File: config.mk
export PLATFORM = ihp-sg13g2
export DESIGN_NAME = hyperbus_wb_bridge
export DESIGN_NICKNAME = d
export VERILOG_FILES = /design/src/rtl/hyperbus_pkg.sv /design/src/rtl/hyperbus_wb_timeout.sv /design/src/rtl/hyperbus_wb_bridge.sv
export SDC_FILE = /design/constraint.sdc
export NUM_CORES = 1
export LEC_CHECK = 0
export BUFFER_PORTS_ARGS = -buffer_cell sg13g2_buf_2
export CORE_ASPECT_RATIO = 1.5
export CORE_UTILIZATION = 49
export CTS_CLUSTER_DIAMETER = 60
export CTS_CLUSTER_SIZE = 7
export DETAILED_ROUTE_END_ITERATION = 7
export PLACE_DENSITY = 0.82
export SLEW_MARGIN = 10
export SYNTH_ARGS = -nofsm -noshare
export SYNTH_HDL_FRONTEND = slang
export SYNTH_HIERARCHICAL = 1
export SYNTH_SLANG_ARGS = --single-unit
export TNS_END_PERCENT = 20
File: constraint.sdc
create_clock -name clk -period 2.3 [get_ports clk]
set_input_delay 0.115 -clock clk [delete_from_list [all_inputs] [get_ports clk]]
set_output_delay 0.115 -clock clk [all_outputs]
set_load 0.01 [all_outputs]
File: src/rtl/hyperbus_pkg.sv
// Shared types and constants for the HyperBus Wishbone bridge.
package hyperbus_pkg;

   localparam int         LATE_W   = 4;
   localparam logic [3:0] SEL_FULL = 4'hF;

   typedef enum logic [2:0] {
      S_IDLE,
      S_WR_REQ,
      S_RD_REQ,
      S_RD_WAIT,
      S_ACK,
      S_ERR
   } state_e;

   // Saturating up/down step; simultaneous inc and dec cancel out.
   function automatic logic [LATE_W-1:0] late_next(
      input logic [LATE_W-1:0] c,
      input logic              inc,
      input logic              dec
   );
      logic [LATE_W-1:0] r;
      r = c;
      unique case (1'b1)
         inc && !dec && (c != '1): r = c + 1'b1;
         dec && !inc && (c != '0): r = c - 1'b1;
         default: ;
      endcase
      return r;
   endfunction

endpackage

File: src/rtl/hyperbus_wb_timeout.sv
// Wait-cycle counter; tc is high on the TIMEOUT-th enabled cycle.
module hyperbus_wb_timeout #(
   parameter int TIMEOUT = 1024
) (
   input  logic clk,
   input  logic rst,
   input  logic clr,
   input  logic en,
   output logic tc
);

   localparam int CW = (TIMEOUT > 2) ? $clog2(TIMEOUT) : 1;

   logic [CW-1:0] cnt_q;
   logic [CW-1:0] cnt_d;

   assign tc = (cnt_q == CW'(TIMEOUT - 1));

   always_comb begin
      cnt_d = cnt_q;
      if (clr) begin
         cnt_d = '0;
      end else if (en && !tc) begin
         cnt_d = cnt_q + 1'b1;
      end
   end

   always_ff @(posedge clk or posedge rst) begin
      if (rst) begin
         cnt_q <= '0;
      end else begin
         cnt_q <= cnt_d;
      end
   end

endmodule

File: src/rtl/hyperbus_wb_bridge.sv
// Wishbone classic slave issuing single-word requests to hyperbus_fifo,
// with timeout errors and draining of read data that arrives too late.
module hyperbus_wb_bridge
   import hyperbus_pkg::*;
#(
   parameter int          ADR_W    = 24,
   parameter logic [31:0] BASE_ADR = 32'h0000_0000,
   parameter int          TIMEOUT  = 1024
) (
   input  logic             clk,
   input  logic             rst,
   input  logic [ADR_W-1:0] wb_adr_i,
   input  logic [31:0]      wb_dat_i,
   output logic [31:0]      wb_dat_o,
   input  logic [3:0]       wb_sel_i,
   input  logic             wb_we_i,
   input  logic             wb_cyc_i,
   input  logic             wb_stb_i,
   output logic             wb_ack_o,
   output logic             wb_err_o,
   output logic [31:0]      adr_o,
   output logic [31:0]      tx_dat_o,
   input  logic [31:0]      rx_dat_i,
   output logic             wrq,
   output logic             rrq,
   input  logic             tx_ready,
   input  logic             rx_valid,
   output logic [3:0]       late_cnt_o
);

   state_e            state_q, state_d;
   logic              wrq_q, wrq_d;
   logic              rrq_q, rrq_d;
   logic              ack_q, ack_d;
   logic              err_q, err_d;
   logic [31:0]       dat_q, dat_d;
   logic [31:0]       adr_q, adr_d;
   logic [31:0]       txd_q, txd_d;
   logic [LATE_W-1:0] late_q, late_d;

   logic        req;
   logic        inc;
   logic        dec;
   logic        own_rx;
   logic        tc;
   logic        to_clr;
   logic        to_en;
   logic [31:0] wadr;

   always_comb begin
      wadr = '0;
      wadr[ADR_W-3:0] = wb_adr_i[ADR_W-1:2];
   end

   assign req    = wb_cyc_i && wb_stb_i;
   assign own_rx = rx_valid && (late_q == '0);
   assign dec    = rx_valid && (late_q != '0);

   assign to_clr = (state_q == S_IDLE) || (state_q == S_RD_REQ && rrq_d);
   assign to_en  = (state_q == S_WR_REQ) || (state_q == S_RD_REQ)
                || (state_q == S_RD_WAIT);

   hyperbus_wb_timeout #(
      .TIMEOUT (TIMEOUT)
   ) u_timeout (
      .clk (clk),
      .rst (rst),
      .clr (to_clr),
      .en  (to_en),
      .tc  (tc)
   );

   always_comb begin
      state_d = state_q;
      wrq_d   = 1'b0;
      rrq_d   = 1'b0;
      ack_d   = 1'b0;
      err_d   = 1'b0;
      dat_d   = dat_q;
      adr_d   = adr_q;
      txd_d   = txd_q;
      inc     = 1'b0;
      case (state_q)
         S_IDLE: begin
            if (req) begin
               if (wb_we_i && wb_sel_i != SEL_FULL) begin
                  err_d   = 1'b1;
                  state_d = S_ERR;
               end else if (wb_we_i) begin
                  adr_d   = BASE_ADR + wadr;
                  txd_d   = wb_dat_i;
                  state_d = S_WR_REQ;
               end else begin
                  adr_d   = BASE_ADR + wadr;
                  state_d = S_RD_REQ;
               end
            end
         end
         S_WR_REQ: begin
            if (!wb_cyc_i) begin
               state_d = S_IDLE;
            end else if (tx_ready) begin
               wrq_d   = 1'b1;
               ack_d   = 1'b1;
               state_d = S_ACK;
            end else if (tc) begin
               err_d   = 1'b1;
               state_d = S_ERR;
            end
         end
         S_RD_REQ: begin
            if (!wb_cyc_i) begin
               state_d = S_IDLE;
            end else if (tx_ready) begin
               rrq_d   = 1'b1;
               state_d = S_RD_WAIT;
            end else if (tc) begin
               err_d   = 1'b1;
               state_d = S_ERR;
            end
         end
         S_RD_WAIT: begin
            // An abandoned read still owes us a word unless it lands now.
            if (!wb_cyc_i) begin
               inc     = !own_rx;
               state_d = S_IDLE;
            end else if (own_rx) begin
               dat_d   = rx_dat_i;
               ack_d   = 1'b1;
               state_d = S_ACK;
            end else if (tc) begin
               inc     = 1'b1;
               err_d   = 1'b1;
               state_d = S_ERR;
            end
         end
         default: begin
            state_d = S_IDLE;
         end
      endcase
      late_d = late_next(late_q, inc, dec);
   end

   always_ff @(posedge clk or posedge rst) begin
      if (rst) begin
         state_q <= S_IDLE;
         wrq_q   <= 1'b0;
         rrq_q   <= 1'b0;
         ack_q   <= 1'b0;
         err_q   <= 1'b0;
         dat_q   <= '0;
         adr_q   <= '0;
         txd_q   <= '0;
         late_q  <= '0;
      end else begin
         state_q <= state_d;
         wrq_q   <= wrq_d;
         rrq_q   <= rrq_d;
         ack_q   <= ack_d;
         err_q   <= err_d;
         dat_q   <= dat_d;
         adr_q   <= adr_d;
         txd_q   <= txd_d;
         late_q  <= late_d;
      end
   end

   assign wb_dat_o   = dat_q;
   assign wb_ack_o   = ack_q;
   assign wb_err_o   = err_q;
   assign adr_o      = adr_q;
   assign tx_dat_o   = txd_q;
   assign wrq        = wrq_q;
   assign rrq        = rrq_q;
   assign late_cnt_o = late_q;

endmodule

==> out/results.txt, run 1 <==
Pre-Repair DR Iteration Count: 4
CTS tree: built
Psw: 1.632 mW
Worst-Skew Late Latency: 0.30 ns
share of cells above drive strength 1: 34.12%
Reg clk slew, reported paths: 0.03 ns
Core Box Area: 16370 sq um
CP Max Fanout: 8
status: finished, violations left
Max VDD drop: 5.388 mV
TNS Setup: 0 ns
Vias per Instance: 5.783
Die X-Extent: 141.2 microns
Avg Cell Area, Syn: 23.83 sq um
Synth warnings: 4
pin count of the biggest net entering global routing: 17
Crit Reg-Reg Endpoint: tx_dat_o[14]$_DFFE_PP0P_
beginning of the worst register-to-register path: state_q[0]$_DFFE_PP0P_
Total Power: 7.236 mW
Worst Setup SP: state_q[0]$_DFFE_PP0P_
GPL Wtd Cong: 0.5389
final WL: 19.86 mm
initial core utilization: 50.68%
Setup crit end: tx_dat_o[14]$_DFFE_PP0P_
Mapped Cells: 348
Critical Path Start Type: flop
CTS sink cnt: 107
clk_skew: 0.006043 ns
GR Util All Layers: 9.233%
setup slack after layout: 0.5790 ns
# rows: 41
Max-cap violations: 0
flop and latch count out of synthesis: 107
Seq pwr share: 54.1%
post-route minimum period: 1.721 ns
area delta synth->final: 41.72%
combinational share of power: 24.3%
critical path class: reg2reg
Sw Share: 22.55%
Worst path most repeated cell: buf_1
normalized max-slew margin: 88.27%
Hold Path Class: in2reg
Final Setup Violations: 0
worst-margin pin slew: 0.2942 ns
Resized Gates After CTS: 0
vias: 3678
first-pass GRT wire length: 27.43 mm
Fin. Hold Viols: 0
nets@finish: 732
Largest stage delay, worst path: 0.22 ns
Synth Cell Area: 8294 sq um
failing checks: fanout limit
pwr dens: 615.6 nW/um^2
Reg area: 5242 sq um
routed wl Metal3: 7.380 mm
Fmax: 581.1 MHz
DR WL Metal4: 396 microns
Remaining DRCs: 0
Clk network pwr share: 21.6%
critical path capture point type: flop
antenna violations before repair: 0
Setup WS pre-CTS: 0.5776 ns
Critical Path AT: 1.90 ns
Worst Path Required: 2.48 ns
Antenna Diode Count: 0
Die Height: 194.3 microns
Metal2 wire length: 12.08 mm
Worst R2R Setup Slack: 0.58 ns
register area share after synthesis: 63.20%
number of CTS-inserted buffers: 17
total leakage power: 401.6 nW
root buf cell: buf_8
n_taps: 0
WL per Instance: 31.22 microns
RSZ-0062 raised after global routing: false
Cell Int Power: 5.604 mW
post-route ant nets: 0
max-fanout violation count: 1
total grt overflow: 0
die area: 27450 sq um
area of the multi-input gates: 2700 sq um
max-slew violations: 0
DRT iter0 DRCs: 240
Buffers on Ports: 190
maximum clock insertion buffer count: 2
H-tree depth: 4
vias in the first global route: 3657
Final Cycle Share: 74.82%
Worst R2R Path Depth: 8
Filler cells: 654
synth unique cells: 33
slowest CP cell: or2_1
Boundary Pins: 203
Critical Path, Cell by Cell: buf_1 -> nor3_2 -> nand3_1 -> nand2b_2 -> or2_1 -> buf_2 -> buf_1 -> mux2_1
hpwl dp: 14.88 mm
-- placed cells by master (no fill, tap or decap) --
cell type,Yosys,final
dlygate4sd3_1,0,53
and3_1,2,2
buf_16,0,16
nor3_1,10,10
nor2_2,1,1
nand2_2,2,2
nand2b_2,1,1
inv_1,17,22
nand3b_1,1,1
dfrbpq_1,107,107
a21o_1,3,3
nand4_1,3,3
xnor2_1,1,1
mux2_1,90,90
nor4_1,3,3
nor4_2,2,2
nor2b_1,6,6
a22oi_1,4,4
buf_2,4,193
nand2_1,11,11
or3_1,2,2
nor2_1,8,8
o21ai_1,13,13
or4_1,1,1
nand3_1,6,6
or2_1,7,7
buf_1,14,35
and4_1,2,2
tielo,1,10
nor3_2,1,1
a21oi_1,16,16
and2_1,1,1
buf_8,3,1
nand2b_1,2,2
-- synthesized netlist by cell type, drive strengths merged --
master | count | share of area, %
a21o | 3 | 0.46
a21oi | 16 | 1.8
a22oi | 4 | 0.52
and2 | 1 | 0.11
and3 | 2 | 0.31
and4 | 2 | 0.35
buf | 24 | 3.0
dfrbpq | 107 | 63
inv | 17 | 1.1
mux2 | 90 | 20
nand2 | 13 | 1.2
nand2b | 3 | 0.39
nand3 | 6 | 0.66
nand3b | 1 | 0.15
nand4 | 3 | 0.39
nor2 | 9 | 0.83
nor2b | 6 | 0.66
nor3 | 11 | 1.3
nor4 | 5 | 0.92
o21ai | 13 | 1.4
or2 | 7 | 0.77
or3 | 2 | 0.31
or4 | 1 | 0.18
tielo | 1 | 0.088
xnor2 | 1 | 0.18
-- flip-flops by register name, summed over array words and instances, names as in the netlist --
| name | cells |
|---|---|
| wb_ack_o | 1 |
| wb_dat_o | 32 |
| tx_dat_o | 32 |
| wb_err_o | 1 |
| wrq | 1 |
| state_q | 3 |
| u_timeout/cnt_q | 10 |
| rrq | 1 |
| adr_o | 22 |
| late_cnt_o | 4 |
-- area by class of cell --
cell class                      instances  share of cell area (%)
Clock buffer                           17                   6.375
Clock inverter                          5                  0.2316
Inverter                               17                  0.7873
Multi-Input combinational cell        199                   22.97
Sequential cell                       107                   44.60
Tie cell                               10                  0.6175
Timing Repair Buffer                  281                   24.42
-- metal layers --
layer   vias to the layer above  GRT usage, %  share of wire (%)
Metal5                        -             0                  0
Metal4                        0        0.1190                2.0
Metal1                     1858             -                  -
Metal3                       78         12.32                 37
Metal2                     1742         26.19                 61
-- stage by stage --
step           util [%]  instances  hold WS [ns]  cell area (sq um)
6_report          71.82        636       0.01163              11750
3_3_place_gp      61.78        561        0.3032              10110
2_1_floorplan         -        357        0.2189               8359
3_5_place_dp      61.78        561        0.3067              10110
4_1_cts           69.22        610     0.0001282              11330
5_1_grt           71.82        636     -0.003315              11750
-- cells by family after synthesis --
| logic type | count (synthesis) | share of synthesized area [%] |
|---|---|---|
| simple gates | 72 | 8.532 |
| flops | 107 | 63.20 |
| other cells | 1 | 0.08751 |
| xor+xnor | 1 | 0.1750 |
| compound gates | 36 | 4.155 |
| buf+inv | 41 | 4.157 |
| mux | 90 | 19.69 |
-- power by group through the flow --
stage	Combinational (mW)	Clock (mW)	Sequential [mW]
floorplan	0.710	0	4.03
global placement	1.64	0	3.89
detailed placement	1.68	0	3.92
CTS	1.73	1.58	3.91
global route	1.88	1.65	3.97
finish	1.76	1.56	3.92
-- repair_timing --
action | CTS | global route
hold buffers | 27 | 26
setup buffers | 0 | 0
endpoints found under the setup margin | 0 | 0
hold endpoints to repair | 27 | 26
-- worst min path at each step --
stage / cells after the start / to / start / slack, ns
after floorplan: 2 / wrq$_DFF_PP0_ / tx_ready / 0.22
final: 2 / wb_dat_o[4]$_DFFE_PP0P_ / rx_dat_i[4] / 0.01
after global routing: 2 / wb_dat_o[3]$_DFFE_PP0P_ / rx_dat_i[3] / -0.003
after global placement: 2 / u_timeout/cnt_q[9]$_DFFE_PP0P_ / u_timeout/cnt_q[9]$_DFFE_PP0P_ / 0.30
after detailed placement: 2 / wb_dat_o[15]$_DFFE_PP0P_ / rx_dat_i[15] / 0.31
after CTS: 2 / wb_dat_o[4]$_DFFE_PP0P_ / rx_dat_i[4] / 0.0001
-- critical path: cells and delay by family, from the launching register on --
kind	cells	cell delay [ns]
buf+inv	3	0.50
flops	1	0.20
simple gates	4	0.74
mux	1	0.17
No activity file was read; power rests on OpenSTA's default activity.
==> inputs of run 2 (changes only) <==
Settings changed: CORE_UTILIZATION 49 to 44, PLACE_DENSITY 0.82 to 0.78.
Clock period 2.3 ns to 1.5 ns, I/O delays scaled along.
==> out/results.txt, run 2 (synthesized netlist as in run 1, its figures left out) <==
pwr dens: 906.4 nW/um^2
max-slew violations: 0
Die X-Extent: 147.1 microns
most common cell after layout, fill and taps aside: buf_2
post-route cell area: 12450 sq um
share of cells above drive strength 1: 34.07%
placed standard-cell area: 10190 sq um
# rows: 44
failing checks: fanout limit
fin cells: 678
post-route minimum period: 1.409 ns
number of CTS-inserted buffers: 17
CP Max Fanout: 6
max-fanout violation count: 1
Clk network pwr share: 21.4%
initial core utilization: 44.59%
Critical Path Start Type: flop
vias in the first global route: 4048
Fmax: 709.9 MHz
maximum clock insertion buffer count: 2
DRT iter0 DRCs: 255
Total Power: 11.28 mW
Core Box Area: 18600 sq um
Worst-Skew Late Latency: 0.30 ns
Antenna Diode Count: 0
Reg clk slew, reported paths: 0.03 ns
Seq pwr share: 53.4%
TNS Setup: 0 ns
CTS sink cnt: 107
Sw Share: 23.13%
Max-cap violations: 0
Pre-Repair DR Iteration Count: 4
normalized max-slew margin: 90.38%
nets@finish: 774
total leakage power: 512.5 nW
Fin. Hold Viols: 0
post-route ant nets: 0
Final Cycle Share: 93.91%
hpwl dp: 14.99 mm
antenna violations before repair: 0
Critical Path AT: 1.57 ns
most frequent cells in the layout: buf_2 (196), dfrbpq_1 (103), mux2_1 (90)
Die Height: 203.1 microns
Max VDD drop: 13.52 mV
Boundary Pins: 203
status: finished, violations left
critical path capture point type: flop
total grt overflow: 0
GPL Wtd Cong: 0.4970
Psw: 2.610 mW
worst-margin pin slew: 0.2413 ns
n_taps: 0
Worst Path Required: 1.66 ns
pin count of the biggest net entering global routing: 17
Remaining DRCs: 0
first-pass GRT wire length: 32.36 mm
critical path class: reg2reg
Placed Cells: 567
combinational share of power: 25.2%
H-tree depth: 4
RSZ-0062 raised after global routing: false
die area: 29880 sq um
Filler cells: 788
area delta synth->final: 50.08%
Post-Route Utilization: 66.91%
vias: 4010
Cell Int Power: 8.672 mW
clk_skew: 0.006959 ns
root buf cell: buf_8
GR Util All Layers: 9.986%
Buffers on Ports: 190
final WL: 22.17 mm
Hold Path Class: in2reg
WL per Instance: 32.70 microns
CTS tree: built
Vias per Instance: 5.914
Final Setup Violations: 0
==> run 2: cell types whose count changed in the layout (fill, tap and decap cells not counted), sizes merged <==
| cell | before | now |
|---|---|---|
| dlygate4sd3 | 53 | 89 |
| buf | 245 | 251 |
==> run 2: cell type report <==
class                   count  area [sq um]  area share (%)
inverters                  17         94.35          0.7580
clock inverters             5         27.22          0.2187
repair buffers            323          3538           28.43
multi-input cells         199          2716           21.82
clock buffers              17         749.3           6.020
tie cells                  10         72.58          0.5831
flip-flops and latches    107          5249           42.17
==> run 2: layer usage <==
metal / up-vias / global-route usage, % / routed length (microns)
Metal1: 1949 / - / -
Metal2: 1950 / 29.79 / 13760
Metal3: 111 / 11.75 / 7569
Metal4: 0 / 0.5293 / 840
Metal5: - / 0 / 0
==> run 2: repair_timing <==
item / 4_1_cts / 5_1_grt
endpoints found under the setup margin: 0 / 4
hold buffers: 89 / 0
setup buffers: 0 / 0
resized for setup: 0 / 7
endpoints found under the hold margin: 89 / 0
==> run 2: per-stage QoR <==
step | setup WS [ns] | hold WS [ns]
after detailed placement | 0.09250 | 0.2649
final | 0.09133 | 0.03408
after floorplan | 0.1575 | 0.1789
after global placement | 0.1342 | 0.2654
after global routing | 0.005118 | 0.02824
after CTS | 0.07787 | 0.01919
==> run 2: power groups by stage <==
stage | clock network (mW) | registers [mW] | logic (mW)
floorplan | 0 | 6.16 | 1.09
global placement | 0 | 5.97 | 2.53
detailed placement | 0 | 6.01 | 2.60
CTS | 2.44 | 5.98 | 2.77
global route | 2.55 | 6.11 | 3.04
finish | 2.41 | 6.03 | 2.84
==> run 2: worst max-delay path, cell delays in order (launching register included) <==
cell and delay, ns:
dfrbpq_2 0.21, nand4_1 0.15, nor2_2 0.09, nand4_1 0.15
inv_1 0.08, nor2b_2 0.05, buf_1 0.08, or3_1 0.21
a21o_1 0.13, nand3_1 0.05, a22oi_1 0.08
==> run 2: final timing paths <==
path,startpoint,endpoint,slack [ns],depth (start not counted)
max,u_timeout/cnt_q[7]$_DFFE_PP0P_,late_cnt_o[0]$_DFFE_PP0P_,0.09,10
min,wb_cyc_i,wb_err_o$_DFF_PP0_,0.03,3
max reg2reg,u_timeout/cnt_q[7]$_DFFE_PP0P_,late_cnt_o[0]$_DFFE_PP0P_,0.09,10
min reg2reg,wb_dat_o[23]$_DFFE_PP0P_,wb_dat_o[23]$_DFFE_PP0P_,0.32,1
max in group asynchronous,rst,adr_o[21]$_DFFE_PP0P_,0.83,5
min in group asynchronous,rst,u_timeout/cnt_q[6]$_DFFE_PP0P_,0.08,2
==> inputs of run 3 (changes only) <==
Settings changed: PLACE_DENSITY 0.78 to 0.79, SYNTH_HIERARCHICAL 1 to unset.
==> out/results.txt, run 3 <==
setup slack after layout: 0.08604 ns
maximum clock insertion buffer count: 2
TNS Setup: 0 ns
critical path capture point type: flop
post-route ant nets: 0
Critical Path, Cell by Cell: nor3_1 -> and3_1 -> and2_1 -> and2_1 -> buf_2 -> mux2_1
root buf cell: buf_8
GPL Wtd Cong: 0.5867
placed standard-cell area: 10020 sq um
WL per Instance: 32.94 microns
Critical Path AT: 1.59 ns
Max VDD drop: 8.764 mV
Die X-Extent: 145.5 microns
Avg Cell Area, Syn: 24.34 sq um
Synth warnings: 1
Remaining DRCs: 0
area delta synth->final: 51.78%
Core Box Area: 17870 sq um
Post-Route Utilization: 68.44%
Synth Cell Area: 8056 sq um
Fmax: 707.2 MHz
Largest stage delay, worst path: 0.22 ns
CTS sink cnt: 107
n_taps: 0
antenna violations before repair: 0
Mapped Cells: 331
Worst R2R Setup Slack: 0.09 ns
Post-CTS Setup Repair Bufs: 0
total grt overflow: 0
largest cells by area after synthesis: dfrbpq_1 (65%), mux2_1 (20%), nor2_1 (1.6%), buf_1 (1.3%), a21oi_1 (1.2%)
Vias per Instance: 5.794
post-route cell area: 12230 sq um
beginning of the worst register-to-register path: late_cnt_o[1]$_DFFE_PP0P_
Buffers on Ports: 190
fin cells: 660
Hold Slack: 0.01739 ns
pwr dens: 797.7 nW/um^2
Yosys top cell area share: 65.07%
CTS tree: built
post-route minimum period: 1.414 ns
WP buf/inv: 1
critical path class: reg2reg
Pre-Repair DR Iteration Count: 5
Antenna Diode Count: 0
Levels on crit path: 6
failing checks: fanout limit
most common cell in the netlist: dfrbpq_1
first-pass GRT wire length: 31.69 mm
most frequent cells in the layout: buf_2 (194), dfrbpq_1 (107), mux2_1 (88)
max-fanout violation count: 1
Setup crit end: wb_dat_o[4]$_DFFE_PP0P_
vias in the first global route: 3887
number of CTS-inserted buffers: 17
Filler cells: 711
Critical Path Start Type: flop
Worst path most repeated cell: and2_1
RSZ-0062 raised after global routing: false
hpwl dp: 14.74 mm
Yosys top cell by area: dfrbpq_1
Setup WS pre-CTS: 0.01676 ns
Reg clk slew, reported paths: 0.03 ns
register area share after synthesis: 65.07%
die area: 29200 sq um
Worst-Skew Late Latency: 0.30 ns
H-tree depth: 4
vias: 3824
nets@finish: 756
top cells by count, synth: dfrbpq_1 (107), mux2_1 (88), nor2_1 (18)
Total Power: 9.753 mW
Final Cycle Share: 94.26%
final WL: 21.74 mm
Placed Cells: 551
most common cell after layout, fill and taps aside: buf_2
CP Max Fanout: 8
Boundary Pins: 203
Worst R2R Path Depth: 6
Synth Flop Type: dfrbpq_1
pin count of the biggest net entering global routing: 17
Worst Path Required: 1.67 ns
Worst Setup SP: late_cnt_o[1]$_DFFE_PP0P_
synth unique cells: 32
Fin. Hold Viols: 0
max-slew violations: 0
initial core utilization: 45.09%
# rows: 43
slowest CP cell: dfrbpq_1
share of cells above drive strength 1: 33.48%
Hold Path Class: in2reg
normalized max-slew margin: 89.44%
total leakage power: 483.4 nW
Die Height: 200.7 microns
DRT iter0 DRCs: 218
critical path's top delay family: simple AND/OR/NAND/NOR gates
Max-cap violations: 0
status: finished, violations left
Final Setup Violations: 0
worst-margin pin slew: 0.2648 ns
GR Util All Layers: 10.05%
flop and latch count out of synthesis: 107
Crit Reg-Reg Endpoint: wb_dat_o[4]$_DFFE_PP0P_
clk_skew: 0.01720 ns
[run 3: cell count changes after synthesis, moves of 3 or more]
| cell | change |
|---|---|
| a21oi_1 | -5 |
| xor2_1 | +3 |
| inv_1 | -6 |
| or2_1 | -4 |
| nor2b_1 | -3 |
| buf_8 | -3 |
| nor3_1 | -3 |
| nor2_1 | +10 |
| buf_4 | -3 |
[run 3: cell type report]
cell class / count / area (sq um) / share of cell area, %
Tie cell: 10 / 72.58 / 0.5936
Sequential cell: 107 / 5242 / 42.87
Multi-Input combinational cell: 191 / 2587 / 21.16
Inverter: 12 / 68.95 / 0.5639
Timing Repair Buffer: 318 / 3480 / 28.46
Clock buffer: 17 / 749.3 / 6.129
Clock inverter: 5 / 27.22 / 0.2226
[run 3: what timing repair did]
action | in CTS | in global routing
hold endpoints to repair | 87 | 0
setup endpoints to repair | 0 | 22
resized for setup | 0 | 2
hold buffers | 87 | 0
[run 3: kinds of logic after synthesis]
group	after synthesis	synth area share [%]
other	1	0.09009
and+or+nand+nor	69	7.770
muxes	88	19.82
DFF	107	65.07
buffers and inverters	32	2.770
xor gates and xnor gates	6	1.081
AOI/OAI and AO/OA	28	3.400
[run 3: report_power, final]
group          switching, mW  internal [mW]
sequential             0.358           4.99
clock                  0.810           1.61
combinational          0.899           1.09
[run 3: routing by layer]
layer / part of all wire [%] / global-route usage, % / vias up / routed length [microns]
Metal2: 58 / 28.92 / 1816 / 12680
Metal1: - / - / 1885 / -
Metal5: 0 / 0 / - / 0
Metal3: 38 / 13.23 / 123 / 8311
Metal4: 3.5 / 0.3406 / 0 / 753
[run 3: worst min path at each step]
stage                       from                  endpoint  cells after the start
finish                  tx_ready             rrq$_DFF_PP0_                      2
global route            wb_stb_i    state_q[0]$_DFFE_PP0P_                      3
detailed placement  rx_dat_i[17]  wb_dat_o[17]$_DFFE_PP0P_                      2
CTS                          rst  wb_dat_o[30]$_DFFE_PP0P_                      2
global placement    rx_dat_i[15]  wb_dat_o[15]$_DFFE_PP0P_                      2
floorplan                wb_we_i    state_q[1]$_DFFE_PP0P_                      1
